--- config.mk ---
export PLATFORM = asap7
export DESIGN_NAME = interval_timer_ctrl_flat
export DESIGN_NICKNAME = d
export VERILOG_FILES = /design/src/rtl/timer_pkg.sv /design/src/rtl/interval_timer_ctrl_if.sv /design/src/rtl/timer_prescaler.sv /design/src/rtl/interval_timer_ctrl.sv /design/src/flat_wrapper.sv
export SDC_FILE = /design/constraint.sdc
export NUM_CORES = 1
export LEC_CHECK = 0
export BUFFER_PORTS_ARGS = -buffer_cell BUFx2_ASAP7_75t_R
export CAP_MARGIN = 30
export CORE_MARGIN = 3
export CORE_UTILIZATION = 55
export CORNER = TC
export CTS_BUF_LIST = BUFx16f_ASAP7_75t_R
export CTS_CLUSTER_DIAMETER = 20
export DETAILED_ROUTE_END_ITERATION = 6
export PLACE_DENSITY = 0.79
export SYNTH_ARGS = -nofsm -noshare
export SYNTH_HDL_FRONTEND = slang
export SYNTH_SLANG_ARGS = --single-unit
--- constraint.sdc ---
# times in ps, capacitances in fF
create_clock -name clk -period 640 [get_ports clk]
set_input_delay 96 -clock clk [delete_from_list [all_inputs] [get_ports clk]]
set_output_delay 96 -clock clk [all_outputs]
set_load 0.5 [all_outputs]
--- src/rtl/timer_pkg.sv ---
// Shared types and constants for the interval timer controller.
package timer_pkg;

  typedef enum logic [1:0] {IDLE, RUN, HOLD} timer_state_t;

  localparam logic MODE_ONESHOT  = 1'b0;
  localparam logic MODE_PERIODIC = 1'b1;

endpackage

--- src/rtl/interval_timer_ctrl_if.sv ---
// Control/status bundle between a timer client (master) and the timer (slave).
interface interval_timer_ctrl_if #(
  parameter int WIDTH = 8,
  parameter int PRE_W = 4
) ();

  logic             start;
  logic             stop;
  logic             hold;
  logic             mode;
  logic [WIDTH-1:0] period;
  logic [PRE_W-1:0] prescale;
  logic             busy;
  logic             tick;
  logic             done;
  logic [WIDTH-1:0] count_out;

  modport master (
    output start, stop, hold, mode, period, prescale,
    input  busy, tick, done, count_out
  );

  modport slave (
    input  start, stop, hold, mode, period, prescale,
    output busy, tick, done, count_out
  );

endinterface

--- src/rtl/timer_prescaler.sv ---
// Clock divider: emits a one-cycle step whenever the enabled count reaches div.
module timer_prescaler #(
  parameter int PRE_W = 4
) (
  input  logic             clk,
  input  logic             rst,
  input  logic             clr,
  input  logic             en,
  input  logic [PRE_W-1:0] div,
  output logic             step
);

  logic [PRE_W-1:0] cnt;

  assign step = en && (cnt == div);

  // Wrap is by compare only, so div never needs to be a power of two minus one.
  always_ff @(posedge clk or posedge rst) begin
    if (rst) begin
      cnt <= '0;
    end else if (clr) begin
      cnt <= '0;
    end else if (en) begin
      cnt <= (cnt == div) ? '0 : cnt + 1'b1;
    end
  end

endmodule

--- src/rtl/interval_timer_ctrl.sv ---
// Interval timer: FSM plus step counter driven by the prescaler's step pulse.
module interval_timer_ctrl #(
  parameter int WIDTH = 8,
  parameter int PRE_W = 4
) (
  input  logic                 clk,
  input  logic                 rst,
  interval_timer_ctrl_if.slave bus
);

  import timer_pkg::*;

  timer_state_t     state;
  logic [WIDTH-1:0] period_l;
  logic [WIDTH-1:0] count;
  logic [PRE_W-1:0] prescale_l;
  logic             mode_l;
  logic             tick_r;
  logic             done_r;
  logic             step;
  logic             active;
  logic             pre_clr;
  logic             pre_en;

  assign active  = (state == RUN) || (state == HOLD);
  assign pre_clr = (state == IDLE) || bus.stop;
  // The edge that leaves HOLD already counts, so HOLD and RUN share one enable.
  assign pre_en  = active && !bus.stop && !bus.hold;

  timer_prescaler #(.PRE_W(PRE_W)) u_prescaler (
    .clk  (clk),
    .rst  (rst),
    .clr  (pre_clr),
    .en   (pre_en),
    .div  (prescale_l),
    .step (step)
  );

  always_ff @(posedge clk or posedge rst) begin
    if (rst) begin
      state      <= IDLE;
      period_l   <= '0;
      prescale_l <= '0;
      mode_l     <= MODE_ONESHOT;
      count      <= '0;
      tick_r     <= 1'b0;
      done_r     <= 1'b0;
    end else begin
      tick_r <= 1'b0;
      done_r <= 1'b0;
      case (state)
        IDLE: begin
          if (bus.start && !bus.stop && (bus.period != '0)) begin
            period_l   <= bus.period;
            prescale_l <= bus.prescale;
            mode_l     <= bus.mode;
            count      <= '0;
            state      <= RUN;
          end
        end
        RUN, HOLD: begin
          if (bus.stop) begin
            count <= '0;
            state <= IDLE;
          end else if (bus.hold) begin
            state <= HOLD;
          end else begin
            state <= RUN;
            if (step) begin
              if (count == period_l - 1'b1) begin
                count  <= '0;
                tick_r <= 1'b1;
                if (mode_l == MODE_ONESHOT) begin
                  done_r <= 1'b1;
                  state  <= IDLE;
                end
              end else begin
                count <= count + 1'b1;
              end
            end
          end
        end
        default: state <= IDLE;
      endcase
    end
  end

  assign bus.busy      = active;
  assign bus.tick      = tick_r;
  assign bus.done      = done_r;
  assign bus.count_out = count;

endmodule

--- src/flat_wrapper.sv ---
// flat-port wrapper written by rule: the top's interface ports become plain ports
module interval_timer_ctrl_flat import timer_pkg::*;
#(
  parameter int WIDTH = 8,
  parameter int PRE_W = 4
)
  (clk, rst, bus_start, bus_stop, bus_hold, bus_mode, bus_period, bus_prescale, bus_busy, bus_tick, bus_done, bus_count_out);
  interval_timer_ctrl_if #(.WIDTH(WIDTH), .PRE_W(PRE_W)) bus_i ();
  input  logic clk;
  input  logic rst;
  input wire logic [$bits(bus_i.start)-1:0] bus_start;
  input wire logic [$bits(bus_i.stop)-1:0] bus_stop;
  input wire logic [$bits(bus_i.hold)-1:0] bus_hold;
  input wire logic [$bits(bus_i.mode)-1:0] bus_mode;
  input wire logic [$bits(bus_i.period)-1:0] bus_period;
  input wire logic [$bits(bus_i.prescale)-1:0] bus_prescale;
  output wire logic [$bits(bus_i.busy)-1:0] bus_busy;
  output wire logic [$bits(bus_i.tick)-1:0] bus_tick;
  output wire logic [$bits(bus_i.done)-1:0] bus_done;
  output wire logic [$bits(bus_i.count_out)-1:0] bus_count_out;
  assign bus_i.start = bus_start;
  assign bus_i.stop = bus_stop;
  assign bus_i.hold = bus_hold;
  assign bus_i.mode = bus_mode;
  assign bus_i.period = bus_period;
  assign bus_i.prescale = bus_prescale;
  assign bus_busy = bus_i.busy;
  assign bus_tick = bus_i.tick;
  assign bus_done = bus_i.done;
  assign bus_count_out = bus_i.count_out;
  interval_timer_ctrl #(.WIDTH(WIDTH), .PRE_W(PRE_W)) u_core (.clk(clk), .rst(rst), .bus(bus_i));
endmodule
==> results of run 1 <==
-- stage by stage --
stage | power (µW) | setup WS (ps)
global route | 206.9 | 267.1
detailed placement | 122.1 | 264.6
floorplan | 111.6 | 297.1
global placement | 120.8 | 269.4
CTS | 201.5 | 277.7
finish | 200.9 | 273.6
-- flip-flops by register name (all words and copies together) (netlist names) --
register                count
u_core.bus.count_out        8
u_core.period_l             8
u_core.prescale_l           4
u_core.u_prescaler.cnt      4
u_core.state                2
u_core.bus.done             1
u_core.bus.tick             1
u_core.mode_l               1
-- worst max-delay path, stage by stage, from the launching register on --
cell and delay (ps):
DFFASRHQNx1 82, XNOR2x1 42, OR5x1 56, OA211x2 48, OR3x1 42, OR4x2 57
AND2x2 29
-- final cells by class --
class / count / area (µm²)
well taps: 46 / 1.341
multi-input cells: 114 / 12.64
clock buffers: 5 / 1.604
flip-flops and latches: 29 / 10.99
tie cells: 29 / 1.268
clock inverters: 3 / 0.1750
repair buffers: 28 / 2.041
inverters: 15 / 0.6561
fillers: 221 / 10.53
-- power by group through the flow --
stage,Combinational [µW],Sequential [µW],Clock (µW)
global placement,55.7,65.1,0
detailed placement,56.7,65.4,0
global route,59.6,65.6,81.8
CTS,56.9,64.8,79.9
finish,56.7,64.9,79.4
floorplan,48.4,63.2,0
-- Yosys cell counts, drive strengths merged --
library cell / count
AND2: 8
AND3: 12
AND4: 4
AO21: 1
BUF: 3
DFFASRHQN: 29
INV: 15
NAND2: 17
NAND3: 2
NOR2: 6
NOR3: 3
OA21: 14
OA211: 2
OA31: 1
OAI21: 7
OR2: 3
OR3: 6
OR4: 5
OR5: 3
TIEHI: 1
XNOR2: 11
XOR2: 9
-- path summary, 6_finish.rpt --
kind                                 start                 endpoint  slack [ps]
max in group asynchronous              rst          u_core.bus.tick         477
min in group asynchronous              rst     u_core.prescale_l[0]         117
setup reg to reg           u_core.state[1]  u_core.bus.count_out[5]         274
hold / removal               u_core.mode_l          u_core.bus.done          73
setup / recovery           u_core.state[1]  u_core.bus.count_out[5]         274
hold reg to reg              u_core.mode_l          u_core.bus.done          73
-- per-layer routing --
metal,part of all wire (%),wire length (µm)
M2,37,186
M3,46,230
M4,14,72
M5,2.6,13
M6,0,0
M7,0,0
-- cells by family (layout without fill, tap and decap cells) --
logic type / count (synthesis) / count (layout) / share of synthesized area (%)
simple gates: 69 / 69 / 26.94
compound gates: 25 / 25 / 11.31
xor+xnor: 20 / 20 / 13.08
buf+inv: 18 / 51 / 3.848
other cells: 1 / 29 / 0.1776
flops: 29 / 29 / 44.64
==> reports/qor.txt, run 1 <==
clock tree buffer depth: 2
Leak Pwr: 0.02177 µW
Crit. End Element: flop
vias in the first global route: 1516
area leader, netlist: DFFASRHQNx1
Final HPWL DP: 396.3 µm
period utilization: 57.24%
Unique masters post-synth: 25
Worst Clk Skew: 2.480 ps
sequential power share: 32.3%
Syn Std Cell Area: 24.63 µm²
TritonCTS clock tree: done
Worst Path Required: 673 ps
total setup buffers inserted after CTS: 0
Final min period: 366.4 ps
Area contributors post-synth: DFFASRHQNx1 45%, XNOR2x2 6.5%, NAND2x1 6.0%
switching power: 60.48 µW
antenna-violating nets left: 0
Most Used Layer, Global Route: M2
Finished Layout Cells: 269
drt total wl: 503 µm
WP data arrival: 399 ps
cts repair resizes: 0
power share of the clock group: 39.5%
Yosys top cell area share: 44.64%
remaining global-route overflow: 0
most frequent cells in the layout: 29 x DFFASRHQNx1, 29 x TIEHIx1, 28 x BUFx2
global-route wire length before repair: 770 µm
CP Launch Type: flop
end-of-flow core utilization: 74.48%
M3 GRT Util: 6.780%
All-Layer GR Usage: 3.735%
Die X: 12.69 µm
placed instance count: 261
Power Internal: 140.4 µW
Clk Latency, worst-skew pair: 40 ps
DRC violations left: 0
Avg WL per Cell: 1.870 µm
max frequency: 2730 MHz
H-Tree Depth: 2
Initial Utilization: 59.70%
Avg Cell Area, Syn: 0.1520 µm²
Post-DP Area: 28.94 µm²
DR vias: 1631
clock slew at reported path FFs: 9 ps
largest net degree at the start of global routing: 30
Top Ports: 29
yosys warns: 1
core area: 41.25 µm²
setup_tns: 0 ps
Max Slew Vio Count: 0
total CTS buffers: 5
hold buffer count at cts: 0
Initial DRC Count: 30
hold depth: 1
full die area: 161.1 µm²
CTS Sinks: 29
Seq/Total Area, Yosys: 44.64%
Max-cap violations: 0
vias per cell: 6.063
GPL Wtd Cong: 0.4923
worst-margin pin slew: 249.4 ps
height of the die: 12.69 µm
hold violation count in the final report: 0
Yosys reg bits: 29
CTS root buf: BUFx16f
DRT Pass-1 Iters: 2
crit-path max FO: 9
WS Path Type: flop to flop
Comb pwr share: 28.2%
switching share of power: 30.10%
HP Class: flop to flop
headroom to the max-slew limit: 22.07%
Final setup viols: 0
status: finished, final reports clean
share of cells above drive strength 1: 37.67%
IO Port Bufs: 28
Syn-to-layout area delta: 24.75%
unrepaired setup endpoints after global routing: false
Post-Synthesis Cells: 162
Hold Slack: 73.43 ps
M4 usage: 2.878%
cell row count: 23
Final nets: 240
Worst VDD drop: 0.002894 V
ANT cells: 0
reg2reg path depth: 6
GRT M2 Usage: 7.622%
design area: 30.72 µm²
power density cells: 6540 mW/mm²
No activity file was read; power rests on OpenSTA's default activity.
==> run 2: changes to the inputs <==
- ABC_AREA: not set -> 1
- CORE_UTILIZATION: 55 -> 53
- PLACE_DENSITY: 0.79 -> 0.78
- clock period: 640 -> 300 ps (I/O delays scaled with it)
==> run 2 against run 1 <==
Against the previous run: maximum frequency rose by 23%; final area rose by 21%; via count rose by 17%; wire length rose by 0.99%; power rose by 130%; combinational power rose to 2.8 times the previous value; clock skew rose by 0.15 ps; first-iteration DRC count fell by 67%; highest routed layer unchanged; sequential cell count did not move; critical endpoint is now u_core.bus.count_out[0]; largest power group unchanged; synthesized cell count rose by 31%; sequential share of layout area fell by 6.1 points; non-clock buffer count rose by 20.
==> reports/qor.txt, run 2 <==
power density cells: 12300 mW/mm² (+88%)
most used cell, CP: NOR2x1
period utilization: 99.65% (+42 points)
Top Ports: 29 (unchanged)
Hold Slack: 27.82 ps (-45.61 ps)
Worst Path Required: 319 ps (-354 ps)
Crit path largest cell delay: 72 ps (-11 ps)
cell row count: 26 (+13%)
DRT Pass-1 Iters: 2 (unchanged)
drt total wl: 508 µm (+0.99%)
critical path's top delay family: simple AND/OR/NAND/NOR gates
Max Slew Vio Count: 0 (unchanged)
IO Port Bufs: 28 (unchanged)
buffers and inverters on the worst path: 1 (+1)
CTS root buf: BUFx16f
Syn-to-layout area delta: 28.28%
setup ws final: 1.035 ps (-272.6 ps)
most frequent cells in the layout: 31 x NAND2x1, 30 x INVx1, 29 x DFFASRHQNx1, 29 x TIEHIx1, 28 x BUFx2
hold buffer count at cts: 0 (unchanged)
R2R Path End: u_core.bus.count_out[0]
Syn Std Cell Area: 28.87 µm² (+17%)
Worst VDD drop: 0.005622 V (+94%)
total CTS buffers: 5 (unchanged)
WS Path Type: flop to flop
Final HPWL DP: 420.8 µm (+6.2%)
clock tree buffer depth: 2 (unchanged)
max frequency: 3345 MHz (+23%)
Final nets: 309 (+29%)
DRC violations left: 0 (unchanged)
GPL Wtd Cong: 0.5163 (+4.9%)
Max-cap violations: 0 (unchanged)
crit-path max FO: 7 (-2)
worst-margin pin slew: 126.4 ps (-123.0 ps)
largest net degree at the start of global routing: 28 (-6.7%)
Die X: 13.38 µm (+5.4%)
end-of-flow core utilization: 71.83% (-2.6 points)
vias in the first global route: 1842 (+22%)
Avg Cell Area, Syn: 0.1362 µm² (-10%)
All-Layer GR Usage: 3.744% (+0.0094 points)
height of the die: 13.38 µm (+5.4%)
Seq/Total Area, Yosys: 38.08% (-6.6 points)
ys flop type: DFFASRHQNx1
Post-Synthesis Cells: 212 (+31%)
core area: 51.55 µm² (+25%)
TritonCTS clock tree: done
status: finished, final reports clean
Leak Pwr: 0.02780 µW (+28%)
Yosys top cell area share: 38.08% (-6.6 points)
vias per cell: 5.555 (-8.4%)
hold depth: 2 (+1)
remaining global-route overflow: 0 (unchanged)
design area: 37.03 µm² (+21%)
global-route wire length before repair: 868 µm (+13%)
reg2reg path depth: 10 (+4)
CP max stage cell: DFFASRHQNx1
clock slew at reported path FFs: 9 ps (about the same)
top-count cell post-synth: NAND2x1
Area contributors post-synth: DFFASRHQNx1 38%, NAND2x1 9.7%, XOR2x2 7.8%
Yosys reg bits: 29 (unchanged)
Hold Path Sink: u_core.state[1]
commonest non-fill, non-tap cell in the layout: NAND2x1
Worst Clk Skew: 2.626 ps (+0.1462 ps)
Synth top cells by count: 32 x NAND2x1, 31 x INVx1, 29 x DFFASRHQNx1
yosys warns: 1 (unchanged)
area leader, netlist: DFFASRHQNx1
hold violation count in the final report: 0 (unchanged)
WP data arrival: 318 ps (-81 ps)
Unique masters post-synth: 22 (-12%)
Initial Utilization: 55.99% (-3.7 points)
cells along the critical path: NAND2x2 -> XOR2x2 -> NOR2x1 -> OAI21x1 -> INVx1 -> NAND2x1 -> NOR2x1 -> AOI21x1 -> NOR2x2 -> NOR2x1
Initial DRC Count: 10 (-67%)
Reg2Reg Setup Slack: 1 ps (-273 ps)
ANT cells: 0 (unchanged)
DP Worst Slack: -5.190 ps (-269.8 ps)
DR vias: 1911 (+17%)
Avg WL per Cell: 1.477 µm (-21%)
Post-DP Area: 35.01 µm² (+21%)
headroom to the max-slew limit: 60.51% (+38 points)
H-Tree Depth: 2 (unchanged)
HP Class: input port to flop
CP Launch Type: flop
Crit. End Element: flop
r2r startpoint: u_core.period_l[0]
Final setup viols: 0 (unchanged)
unrepaired setup endpoints after global routing: true
CTS Sinks: 29 (unchanged)
post-synthesis async set-or-reset flop share: 100.0% (unchanged)
Final min period: 299.0 ps (-67.39 ps)
antenna-violating nets left: 0 (unchanged)
hold_sp: bus_hold
share of cells above drive strength 1: 37.33% (-0.34 points)
Clk Latency, worst-skew pair: 40 ps (about the same)
full die area: 179.0 µm² (+11%)
-- run 2: cell count changes after synthesis, moves of 6 or more --
cell	previous run	this run
AND3x1	12	5
INVx1	15	31
NAND2x1	17	32
OAI21x1	7	19
AOI21x1	0	6
XNOR2x2	10	3
NOR2x1	6	21
-- run 2: timing repair --
| action | in CTS | in global routing |
|---|---|---|
| gates resized for setup | 1 | 0 |
| endpoints found under the setup margin | 7 | 9 |
| setup buffers | 2 | 0 |
| pin swaps | 2 | 5 |
-- run 2: worst reg2reg max path, stage delays in order (launching register included) --
cell         delay (ps)
DFFASRHQNx1          72
NAND2x2              29
XOR2x2               42
NOR2x1               11
OAI21x1              19
INVx1                12
NAND2x1              15
NOR2x1               12
AOI21x1              22
NOR2x2               29
NOR2x1               17
-- run 2: final cells by class --
class | instances | area, µm²
sequential | 29 | 10.99
inverter | 34 | 1.560
timing repair buffer | 48 | 3.849
multi-input combinational | 144 | 16.07
fill | 313 | 14.52
clock inverter | 3 | 0.1750
clock buffer | 5 | 1.604
tap | 52 | 1.516
tie | 29 | 1.268
-- run 2: routing by layer --
metal,GRT usage (%),vias up,wire [µm]
M1,-,785,-
M2,7.860,1035,192
M3,6.861,73,239
M4,2.118,18,49
M5,1.501,0,27
M6,0,0,0
M7,0,-,0
-- run 2: worst max path at each step --
stage / startpoint / to / cells past startpoint / slack, ps
after floorplan: u_core.period_l[1] / u_core.bus.count_out[0] / 10 / -0.6
final: u_core.period_l[0] / u_core.bus.count_out[0] / 10 / 1
after global routing: u_core.period_l[0] / u_core.bus.count_out[3] / 10 / -16
after detailed placement: u_core.period_l[2] / u_core.bus.count_out[0] / 10 / -5
after CTS: u_core.period_l[0] / u_core.bus.count_out[1] / 10 / 0.03
after global placement: u_core.period_l[1] / u_core.bus.count_out[5] / 11 / 0.5
-- run 2: cell families (layout without fill, tap and decap cells) --
logic type	count (synthesis)	in the layout	share of synthesized area, %
AND/OR/NAND/NOR	87	87	30.61
AO/OA/AOI/OAI	40	40	15.40
other	1	29	0.1515
buffers and inverters	38	90	6.313
XOR/XNOR	17	17	9.444
flip-flops	29	29	38.08
-- run 2: power breakdown --
part,internal [µW],total [µW],switching (µW)
logic,78.7,159,80.2
clock network,117,170,52.1
registers,108,127,18.5
total,305,455,151
-- run 2: metrics by stage --
step,setup TNS [ps],cells,power [µW]
2_1_floorplan,-3.587,240,247.0
3_3_place_gp,0,334,283.3
3_5_place_dp,-30.88,334,284.7
4_1_cts,0,344,457.9
5_1_grt,-109.7,344,472.3
6_report,0,344,455.5
==> run 3: changes to the inputs <==
- clock period: 300 -> 270 ps (I/O delays scaled with it)
==> run 3 against run 2 <==
Against the previous run: the run now ends with negative setup slack unresolved; worst setup slack got worse by 33 ps; final area is 7.6% higher; maximum frequency decreased by 1.1%; non-clock buffer count is 30 higher; first-iteration DRC count rose to 4.6 times the previous value; hold slack worse by 5.2 ps; via count rose by 6.5%; clock power rose by 11%; cell count increased by 8.7%; critical path type unchanged; critical endpoint is now u_core.bus.count_out[4]; largest power group is now combinational logic.
==> reports/qor.txt, run 3 (same netlist as run 2, synthesis figures left out) <==
DR vias: 2035 (+6.5%)
max frequency: 3306 MHz (-1.1%)
WP data arrival: 321 ps (+3 ps)
CP startpoint: u_core.period_l[0]
most frequent cells in the layout: 47 x BUFx3, 30 x INVx1, 30 x NAND2x1
wl on M2: 208 µm (+8.3%)
Highest Signal Layer: M5
worst-margin pin slew: 134.1 ps (+7.722 ps)
vias in the first global route: 1987 (+7.9%)
remaining global-route overflow: 0 (unchanged)
cell row count: 26 (unchanged)
headroom to the max-slew limit: 58.09% (-2.4 points)
CTS root buf: BUFx16f
fillcell total: 273 (-13%)
Avg WL per Cell: 1.508 µm (+2.1%)
Finished Layout Cells: 374 (+8.7%)
Final setup viols: 12 (+12)
drt total wl: 564 µm (+11%)
hold_sp: bus_hold
DRC violations left: 0 (unchanged)
global-route wire length before repair: 945 µm (+8.9%)
cells along the critical path: NAND2x2 -> XOR2x2 -> NOR2x1 -> OAI21x1 -> INVx1 -> NAND2x1 -> NOR2x1 -> AOI21x1 -> NOR2x2 -> NOR2x1
setup_tns: -310.4 ps (-310.4 ps)
crit-path max FO: 7 (unchanged)
HP Class: input port to flop
total power: 527.9 µW (+16%)
Die X: 13.38 µm (unchanged)
violated checks: negative setup slack
ANT cells: 0 (unchanged)
Final nets: 339 (+9.7%)
hold violation count in the final report: 0 (unchanged)
M4 wire len: 57 µm (+16%)
antenna-violating nets left: 0 (unchanged)
CTS Sinks: 29 (unchanged)
Crit path largest cell delay: 72 ps (about the same)
vias per cell: 5.441 (-2.1%)
Max Slew Vio Count: 0 (unchanged)
DRT Pass-1 Iters: 3 (+1)
most used cell, CP: NOR2x1
CP max stage cell: DFFASRHQNx1
IO Port Bufs: 28 (unchanged)
core area: 51.55 µm² (unchanged)
status: complete, but fails checks
commonest non-fill, non-tap cell in the layout: BUFx3
Worst VDD drop: 0.004352 V (-23%)
All-Layer GR Usage: 4.096% (+0.35 points)
power density cells: 13250 mW/mm² (+7.7%)
share of cells above drive strength 1: 43.48% (+6.1 points)
Final HPWL DP: 458.7 µm (+9.0%)
H-Tree Depth: 2 (unchanged)
clock tree buffer depth: 2 (unchanged)
CP Launch Type: flop
placed instance count: 363 (+8.7%)
Crit. End Element: flop
Top Ports: 29 (unchanged)
clock slew at reported path FFs: 9 ps (about the same)
setup ws final: -32.44 ps (-33.48 ps)
TritonCTS clock tree: done
unrepaired setup endpoints after global routing: true
Hold Slack: 22.65 ps (-5.168 ps)
GPL Wtd Cong: 0.5171 (+0.15%)
Initial DRC Count: 46 (+36)
Final min period: 302.4 ps (+3.478 ps)
end-of-flow core utilization: 77.26% (+5.4 points)
full die area: 179.0 µm² (unchanged)
period utilization: 112.0% (+12 points)
Clk Latency, worst-skew pair: 40 ps (about the same)
WS Path Type: flop to flop
Leak Pwr: 0.03305 µW (+19%)
Initial Utilization: 55.99% (unchanged)
hold buffer count at cts: 0 (unchanged)
total CTS buffers: 5 (unchanged)
r2r startpoint: u_core.period_l[0]
height of the die: 13.38 µm (unchanged)
Syn-to-layout area delta: 37.98%
Worst Path Required: 289 ps (-30 ps)
M3 WL: 275 µm (+15%)
Worst Clk Skew: 2.471 ps (-0.1552 ps)
largest net degree at the start of global routing: 16 (-43%)
Max-cap violations: 0 (unchanged)
[run 3: cell count changes in the layout (fill, tap and decap cells not counted), sizes merged]
cell,change
BUF,+30
[run 3: through the flow]
| stage | area, µm² | worst slack, ps |
|---|---|---|
| after floorplan | 30.17 | -30.33 |
| after global placement | 37.66 | -28.65 |
| after detailed placement | 37.66 | -36.28 |
| after CTS | 39.61 | -30.95 |
| after global routing | 39.83 | -44.63 |
| final | 39.83 | -32.44 |
[run 3: final timing paths]
path	depth (start not counted)	slack, ps	to
setup / recovery	10	-32	u_core.bus.count_out[4]
hold reg to reg	2	73	u_core.mode_l
min in group asynchronous	2	32	u_core.bus.count_out[5]
hold / removal	2	23	u_core.state[1]
setup reg to reg	10	-32	u_core.bus.count_out[4]
max in group asynchronous	3	162	u_core.state[1]
[run 3: cell type report]
cell class                      count  area (µm²)  share of cell area (%)
Tie cell                           29       1.268                   3.184
Clock buffer                        5       1.604                   4.026
Sequential cell                    29       10.99                   27.60
Multi-Input combinational cell    144       16.13                   40.48
Tap cell                           52       1.516                   3.807
Timing Repair Buffer               78       6.590                   16.54
Inverter                           34       1.560                   3.917
Clock inverter                      3      0.1750                  0.4392
[run 3: where the power goes]
group / switching [µW] / leakage [µW] / internal [µW] / total [µW]
clock network: 57.9 / 0.00271 / 130 / 188
registers: 20.1 / 0.00478 / 121 / 141
logic: 94.7 / 0.0256 / 104 / 199
total: 173 / 0.0330 / 355 / 528
[run 3: repair_timing]
action	4_1_cts	5_1_grt
gates cloned	0	0
pin swaps	13	7
endpoints found under the setup margin	13	13
setup buffers	3	1
resized for setup	0	3
[run 3: worst max-delay path, delay by kind of cell, from the launching register on]
family / cells / cell delay (ps)
AOI/OAI and AO/OA: 2 / 39
xor gates and xnor gates: 1 / 41
buffers and inverters: 1 / 13
DFF: 1 / 72
and+or+nand+nor: 6 / 115
[run 3: per-layer routing]
layer  GRT usage, %  vias up
M5            1.412        0
M3            7.963       76
M6                0        0
M2            8.251     1092
M4            2.338       22
M7                0        -
M1                -      845
